`src/rtl/rob_pkg.sv`:
```
// rtl/rob_pkg.sv - reorder buffer sizing, tag widths and entry types shared with rs and lsq
package rob_pkg;

  localparam int ROB_DEPTH  = 64;
  localparam int ROB_IDX_W  = $clog2(ROB_DEPTH);
  localparam int PREG_WIDTH = 6;
  localparam int AREG_WIDTH = 5;
  localparam int PC_WIDTH   = 12;
  localparam int NUM_CMP    = 3;

  typedef logic [ROB_IDX_W-1:0] rob_idx_t;

  typedef struct packed {
    logic                  reg_write;
    logic [AREG_WIDTH-1:0] rd_arch;
    logic [PREG_WIDTH-1:0] rd_phys;
    logic [PREG_WIDTH-1:0] old_rd;
    logic [PC_WIDTH-1:0]   pc;
  } rob_payload_t;

  typedef struct packed {
    logic         valid;
    logic         done;
    rob_payload_t data;
  } rob_entry_t;

endpackage

```
`src/rtl/reorder_buffer_if.sv`:
```
// rtl/reorder_buffer_if.sv - dispatch, completion, retire and occupancy signals of the reorder buffer
interface reorder_buffer_if;
  import rob_pkg::*;

  logic                         alloc_valid;
  logic                         alloc_reg_write;
  logic [AREG_WIDTH-1:0]        alloc_rd_arch;
  logic [PREG_WIDTH-1:0]        alloc_rd_phys;
  logic [PREG_WIDTH-1:0]        alloc_old_rd;
  logic [PC_WIDTH-1:0]          alloc_pc;
  logic                         alloc_ready;
  logic [ROB_IDX_W-1:0]         rob_num;
  logic [NUM_CMP-1:0]           cmp_valid;
  logic [NUM_CMP*ROB_IDX_W-1:0] cmp_rob_num;
  logic                         retire_valid;
  logic [AREG_WIDTH-1:0]        retire_rd_arch;
  logic [PREG_WIDTH-1:0]        retire_rd_phys;
  logic [PC_WIDTH-1:0]          retire_pc;
  logic                         rob_push;
  logic [PREG_WIDTH-1:0]        rob_free_reg;
  logic                         empty;
  logic                         full;
  logic [ROB_IDX_W:0]           count;

  modport master (
    output alloc_valid, alloc_reg_write, alloc_rd_arch, alloc_rd_phys, alloc_old_rd, alloc_pc,
    output cmp_valid, cmp_rob_num,
    input  alloc_ready, rob_num, retire_valid, retire_rd_arch, retire_rd_phys, retire_pc,
    input  rob_push, rob_free_reg, empty, full, count
  );

  modport slave (
    input  alloc_valid, alloc_reg_write, alloc_rd_arch, alloc_rd_phys, alloc_old_rd, alloc_pc,
    input  cmp_valid, cmp_rob_num,
    output alloc_ready, rob_num, retire_valid, retire_rd_arch, retire_rd_phys, retire_pc,
    output rob_push, rob_free_reg, empty, full, count
  );

endinterface

```
`src/rtl/rob_cmp_decode.sv`:
```
// rtl/rob_cmp_decode.sv - folds the completion ports into a one-hot set of entries to mark done
module rob_cmp_decode
  import rob_pkg::*;
(
  input  logic [NUM_CMP-1:0]           cmp_valid,
  input  logic [NUM_CMP*ROB_IDX_W-1:0] cmp_rob_num,
  output logic [ROB_DEPTH-1:0]         done_set
);

  always_comb begin
    done_set = '0;
    for (int i = 0; i < NUM_CMP; i++) begin
      if (cmp_valid[i]) done_set[cmp_rob_num[i*ROB_IDX_W +: ROB_IDX_W]] = 1'b1;
    end
  end

endmodule

```
`src/rtl/reorder_buffer.sv`:
```
// rtl/reorder_buffer.sv - circular in-order ROB: allocate at tail, complete by tag, retire one per cycle
// from the head. Defining ROB_FLUSH_EN adds a flush input that empties the buffer.
module reorder_buffer
  import rob_pkg::*;
(
  input logic clk,
  input logic rst,
`ifdef ROB_FLUSH_EN
  input logic flush,
`endif
  reorder_buffer_if.slave rob
);

  rob_payload_t         payload [ROB_DEPTH];
  logic [ROB_DEPTH-1:0] valid_q;
  logic [ROB_DEPTH-1:0] done_q;
  logic [ROB_DEPTH-1:0] done_set;
  rob_idx_t             head;
  rob_idx_t             tail;
  logic [ROB_IDX_W:0]   count_q;
  rob_entry_t           head_e;
  rob_payload_t         new_pl;
  logic                 full_w;
  logic                 alloc_fire;
  logic                 retire_fire;
  logic                 flush_fire;
  logic                 push_w;

`ifdef ROB_FLUSH_EN
  assign flush_fire = flush;
`else
  assign flush_fire = 1'b0;
`endif

  rob_cmp_decode u_cmp_decode (
    .cmp_valid   (rob.cmp_valid),
    .cmp_rob_num (rob.cmp_rob_num),
    .done_set    (done_set)
  );

  // Occupancy alone decides full/empty so head==tail is never ambiguous.
  assign full_w      = (count_q == (ROB_IDX_W+1)'(ROB_DEPTH));
  assign alloc_fire  = rob.alloc_valid && !full_w;
  assign head_e      = '{valid: valid_q[head], done: done_q[head], data: payload[head]};
  assign retire_fire = head_e.valid && head_e.done;
  assign push_w      = retire_fire && head_e.data.reg_write && (head_e.data.rd_arch != '0);
  assign new_pl      = '{reg_write: rob.alloc_reg_write, rd_arch: rob.alloc_rd_arch,
                         rd_phys: rob.alloc_rd_phys, old_rd: rob.alloc_old_rd, pc: rob.alloc_pc};

  assign rob.alloc_ready = !full_w;
  assign rob.rob_num     = tail;
  assign rob.count       = count_q;
  assign rob.empty       = (count_q == '0);
  assign rob.full        = full_w;

  always_ff @(posedge clk) begin
    if (alloc_fire && !flush_fire) payload[tail] <= new_pl;
  end

  always_ff @(posedge clk or negedge rst) begin
    if (!rst) begin
      valid_q <= '0;
      done_q  <= '0;
      head    <= '0;
      tail    <= '0;
      count_q <= '0;
    end else if (flush_fire) begin
      valid_q <= '0;
      done_q  <= '0;
      head    <= '0;
      tail    <= '0;
      count_q <= '0;
    end else begin
      done_q <= done_q | (done_set & valid_q);
      if (retire_fire) begin
        valid_q[head] <= 1'b0;
        done_q[head]  <= 1'b0;
        head          <= head + rob_idx_t'(1);
      end
      if (alloc_fire) begin
        valid_q[tail] <= 1'b1;
        done_q[tail]  <= 1'b0;
        tail          <= tail + rob_idx_t'(1);
      end
      count_q <= count_q + (ROB_IDX_W+1)'(alloc_fire) - (ROB_IDX_W+1)'(retire_fire);
    end
  end

  // Retire outputs hold for exactly one cycle after the retiring edge and are zero otherwise.
  always_ff @(posedge clk or negedge rst) begin
    if (!rst) begin
      rob.retire_valid   <= 1'b0;
      rob.retire_rd_arch <= '0;
      rob.retire_rd_phys <= '0;
      rob.retire_pc      <= '0;
      rob.rob_push       <= 1'b0;
      rob.rob_free_reg   <= '0;
    end else begin
      rob.retire_valid   <= retire_fire && !flush_fire;
      rob.retire_rd_arch <= (retire_fire && !flush_fire) ? head_e.data.rd_arch : '0;
      rob.retire_rd_phys <= (retire_fire && !flush_fire) ? head_e.data.rd_phys : '0;
      rob.retire_pc      <= (retire_fire && !flush_fire) ? head_e.data.pc : '0;
      rob.rob_push       <= push_w && !flush_fire;
      rob.rob_free_reg   <= (push_w && !flush_fire) ? head_e.data.old_rd : '0;
    end
  end

endmodule

```
`src/flat_wrapper.sv`:
```
// flat-port wrapper written by rule: the top's interface ports become plain ports
module reorder_buffer_flat import rob_pkg::*;
  (clk, rst, rob_alloc_valid, rob_alloc_reg_write, rob_alloc_rd_arch, rob_alloc_rd_phys, rob_alloc_old_rd, rob_alloc_pc, rob_cmp_valid, rob_cmp_rob_num, rob_alloc_ready, rob_rob_num, rob_retire_valid, rob_retire_rd_arch, rob_retire_rd_phys, rob_retire_pc, rob_rob_push, rob_rob_free_reg, rob_empty, rob_full, rob_count);
  reorder_buffer_if rob_i ();
  input logic clk;
  input logic rst;
  input wire logic [$bits(rob_i.alloc_valid)-1:0] rob_alloc_valid;
  input wire logic [$bits(rob_i.alloc_reg_write)-1:0] rob_alloc_reg_write;
  input wire logic [$bits(rob_i.alloc_rd_arch)-1:0] rob_alloc_rd_arch;
  input wire logic [$bits(rob_i.alloc_rd_phys)-1:0] rob_alloc_rd_phys;
  input wire logic [$bits(rob_i.alloc_old_rd)-1:0] rob_alloc_old_rd;
  input wire logic [$bits(rob_i.alloc_pc)-1:0] rob_alloc_pc;
  input wire logic [$bits(rob_i.cmp_valid)-1:0] rob_cmp_valid;
  input wire logic [$bits(rob_i.cmp_rob_num)-1:0] rob_cmp_rob_num;
  output wire logic [$bits(rob_i.alloc_ready)-1:0] rob_alloc_ready;
  output wire logic [$bits(rob_i.rob_num)-1:0] rob_rob_num;
  output wire logic [$bits(rob_i.retire_valid)-1:0] rob_retire_valid;
  output wire logic [$bits(rob_i.retire_rd_arch)-1:0] rob_retire_rd_arch;
  output wire logic [$bits(rob_i.retire_rd_phys)-1:0] rob_retire_rd_phys;
  output wire logic [$bits(rob_i.retire_pc)-1:0] rob_retire_pc;
  output wire logic [$bits(rob_i.rob_push)-1:0] rob_rob_push;
  output wire logic [$bits(rob_i.rob_free_reg)-1:0] rob_rob_free_reg;
  output wire logic [$bits(rob_i.empty)-1:0] rob_empty;
  output wire logic [$bits(rob_i.full)-1:0] rob_full;
  output wire logic [$bits(rob_i.count)-1:0] rob_count;
  assign rob_i.alloc_valid = rob_alloc_valid;
  assign rob_i.alloc_reg_write = rob_alloc_reg_write;
  assign rob_i.alloc_rd_arch = rob_alloc_rd_arch;
  assign rob_i.alloc_rd_phys = rob_alloc_rd_phys;
  assign rob_i.alloc_old_rd = rob_alloc_old_rd;
  assign rob_i.alloc_pc = rob_alloc_pc;
  assign rob_i.cmp_valid = rob_cmp_valid;
  assign rob_i.cmp_rob_num = rob_cmp_rob_num;
  assign rob_alloc_ready = rob_i.alloc_ready;
  assign rob_rob_num = rob_i.rob_num;
  assign rob_retire_valid = rob_i.retire_valid;
  assign rob_retire_rd_arch = rob_i.retire_rd_arch;
  assign rob_retire_rd_phys = rob_i.retire_rd_phys;
  assign rob_retire_pc = rob_i.retire_pc;
  assign rob_rob_push = rob_i.rob_push;
  assign rob_rob_free_reg = rob_i.rob_free_reg;
  assign rob_empty = rob_i.empty;
  assign rob_full = rob_i.full;
  assign rob_count = rob_i.count;
  reorder_buffer u_core (.clk(clk), .rst(rst), .rob(rob_i));
endmodule
```
`config.mk`:
```
export PLATFORM = ihp-sg13g2
export DESIGN_NAME = reorder_buffer_flat
export DESIGN_NICKNAME = d
export VERILOG_FILES = /design/src/rtl/rob_pkg.sv /design/src/rtl/reorder_buffer_if.sv /design/src/rtl/rob_cmp_decode.sv /design/src/rtl/reorder_buffer.sv /design/src/flat_wrapper.sv
export SDC_FILE = /design/constraint.sdc
export NUM_CORES = 2
export LEC_CHECK = 0
export ABC_AREA = 1
export BUFFER_PORTS_ARGS = -buffer_cell sg13g2_buf_2
export CORE_MARGIN = 22
export CORE_UTILIZATION = 60
export CTS_CLUSTER_SIZE = 6
export DETAILED_ROUTE_END_ITERATION = 10
export PLACE_DENSITY = 0.78
export SYNTH_ARGS = -nofsm -noshare
export SYNTH_HDL_FRONTEND = slang
export SYNTH_SLANG_ARGS = --single-unit
```
`constraint.sdc`:
```
create_clock -name clk -period 5.2 [get_ports clk]
set_clock_uncertainty 0.1 [all_clocks]
set_input_delay 1.3 -clock clk [delete_from_list [all_inputs] [get_ports clk]]
set_output_delay 1.3 -clock clk [all_outputs]
set_load 0.01 [all_outputs]
```
==> flow_summary.toml <==
[drt]
drt_iter0_markers = 8285
wl_per_cell_microns = 37.5
vias = 86600
dr.pass1.iters = 5
wirelength_microns = 475000
drc_errors = 0
antenna_left = 0
viasPerCell = 6.84

[status]
violations = "fanout limit"
outcome = "finished with violations"

[clocking]
h-tree-depth = 6
cts_resized = 0
clk_pin_slew_ns = 0.02
cts_setup_buffers = 0
numClockSinks = 2098
cts_max_path_buffers = 4
ctsHoldBuffers = 0
cts_buffers = 431
clock_latency_ns = 0.47
clockRootBuffer = "buf_16"
tritoncts = "built"

[global_routing]
grt_pass1_wl_microns = 680000
use_metal2_pct = 40.0
metal3_usage_pct = 28.4
globalRoute.busiestLayer = "Metal2"
grtUsagemetal4_pct = 2.52
grt-ovfl-total = 0
grt_max_degree = 17
grt_pass1_vias = 82500
grt_use_total_pct = 17.5
antenna_found_initial = 5

[hold_path]
hold_path_depth = 2
hold_path.startpoint = "u_core.done_q[41]"
hold_path_class = "flip-flop to flip-flop"
min_to = "u_core.done_q[41]"

[floorplanning]
die_area_sq_mm = 0.339
num_rows = 142
fp.dieW_microns = 582
taps = 0
start_util_pct = 60.2
io_pins = 101
die_h_microns = 582
core_sq_mm = 0.289

[synth]
ys_seq_elements = 2098
yosysUniqueCellTypes = 36
yosysSeqAreaShare_pct = 59.1
syn_area_per_cell_sq_um = 17.7
syn_area_sq_mm = 0.174
synth_warnings = 1
synthesis.instances = 9831
synth_top_flop_cell = "dfrbpq_1"

[cells_and_area]
area_growth_pct = 19.4
postLayoutCellArea_sq_mm = 0.208
largest_reg_flops = 1920
antennaDiodeCount = 0
final_cell_mix = "a21oi_1, nor2_1, dfrbpq_1"
nets = 12700
top_register = "u_core.payload"
final_common_cell = "a21oi_1"
drive_gt1_share_pct = 5.98
reg_top3 = "u_core.payload: 1920 flops, u_core.done_q: 64 flops, u_core.valid_q: 64 flops"

[critical_path]
required_ns = 5.42
reg2regPathDepth = 18
crit_path_frequent_cell = "buf_1"
r2r_slack_ns = 1.11
cp_cell_sequence = "buf_1, nand2_2, buf_1, nor2b_2, buf_1, buf_1, buf_1, buf_1, buf_1, buf_1, buf_1, buf_1, a22oi_1, nand4_1, nand2_1, o21ai_1, a221oi_1, a21oi_1"
max_stage_delay_ns = 0.38
worstSetupEndpointType = "flip-flop"
worst_path_max_delay_cell = "dfrbpq_1"
r2r_end = "u_core.rob.retire_pc[4]"
criticalPathCategory = "flip-flop to flip-flop"
crit_fanout = 8
rr_startpoint = "u_core.head[0]"
arrival_ns = 4.31
setup.worst_path.start_class = "flip-flop"

[pwr]
power_density_mw_per_mm2 = 302
finalPower_uw = 62600
ir_drop_v = 0.0124
p_leak_uw = 6.64

[sta]
worst_pin_slew_ns = 1.34
fmax_mhz = 245
fin_setup_tns_ns = 0
max_slew_margin_pct = 46.4
hold_ws_ns = 0.197
min_period_ns = 4.09
worst_slack_ns = 1.11
rsz0062_at_grt = "false"
finalHoldViolCount = 0
drv_fanout = 1
setup_violations = 0
slew_viol_final = 0
fin_crit_sh_pct = 78.6

[placed_design]
gp_congestion = 0.571
dpl_cell_area_sq_mm = 0.186
dp_hpwl_microns = 357000
io_buffers = 100
pre_cts_ws_ns = 1.16

[run]
cap_violations = 0
[synthesized netlist by cell type (10+ instances only)]
cell type,count,share of area [%]
xnor2_1,11,0.092
o21ai_1,183,0.96
nand4_1,127,0.80
nor2_1,2100,8.8
and2_1,99,0.52
buf_2,250,1.3
buf_4,315,2.6
nand2b_1,11,0.057
a21oi_1,2139,11
nor4_1,11,0.069
dfrbpq_1,2098,59
buf_1,336,1.4
buf_8,133,1.8
nor3_1,138,0.72
and4_1,10,0.084
inv_1,140,0.44
inv_2,11,0.046
a21o_1,28,0.20
nand3_1,129,0.67
nor2_2,12,0.075
a221oi_1,78,0.65
nand2_2,57,0.36
nand2_1,437,1.8
a22oi_1,885,5.5
nand3b_1,17,0.12
nor2b_1,46,0.24
[through the flow]
step / instances / utilization [%]
2_1_floorplan: 11800 / -
3_3_place_gp: 12200 / 64.6
3_5_place_dp: 12200 / 64.6
4_1_cts: 12700 / 71.9
5_1_grt: 12700 / 71.9
6_report: 12700 / 71.9
[routing by layer]
metal	wire length [microns]	up-vias
Metal1	-	39500
Metal3	211000	5639
Metal5	4710	-
Metal4	50400	270
Metal2	209000	41200
[critical path, delay by kind of cell (launching register included)]
kind,cells,cell delay [ns]
buffers and inverters,10,2.52
AND/OR/NAND/NOR,4,0.56
AO/OA/AOI/OAI,4,0.39
flip-flops,1,0.38
[worst max-delay path by stage]
stage,end,slack [ns],from,cells past startpoint
6_report,u_core.rob.retire_pc[4],1.11,u_core.head[0],18
5_1_grt,u_core.rob.retire_pc[4],0.96,u_core.head[0],18
4_1_cts,u_core.rob.retire_pc[4],1.26,u_core.head[0],18
3_5_place_dp,u_core.payload[40][13],1.16,rob_alloc_valid,13
3_3_place_gp,u_core.payload[40][13],1.14,rob_alloc_valid,13
2_1_floorplan,u_core.payload[25][0],2.80,rob_alloc_valid,13
[power breakdown]
group / switching, uW / internal (uW)
clock network: 5680 / 13000
registers: 2420 / 30400
logic: 7560 / 3590
total: 15700 / 47000
[cell type report]
cell class	instances	area (sq um)
multi-input combinational	6534	57400
fill	12000	81200
timing repair buffer	1493	11400
clock buffer	465	21100
sequential	2098	103000
clock inverter	1	7.26
inverter	158	942
tie	1920	13900
[kinds of logic after synthesis]
kind of cell | share of synthesized area [%]
AO/OA/AOI/OAI | 18.5
AND/OR/NAND/NOR | 14.4
flip-flops | 59.1
buffers and inverters | 7.84
XOR/XNOR | 0.134
other | 0.00418
(Power assumes the default switching activity.)
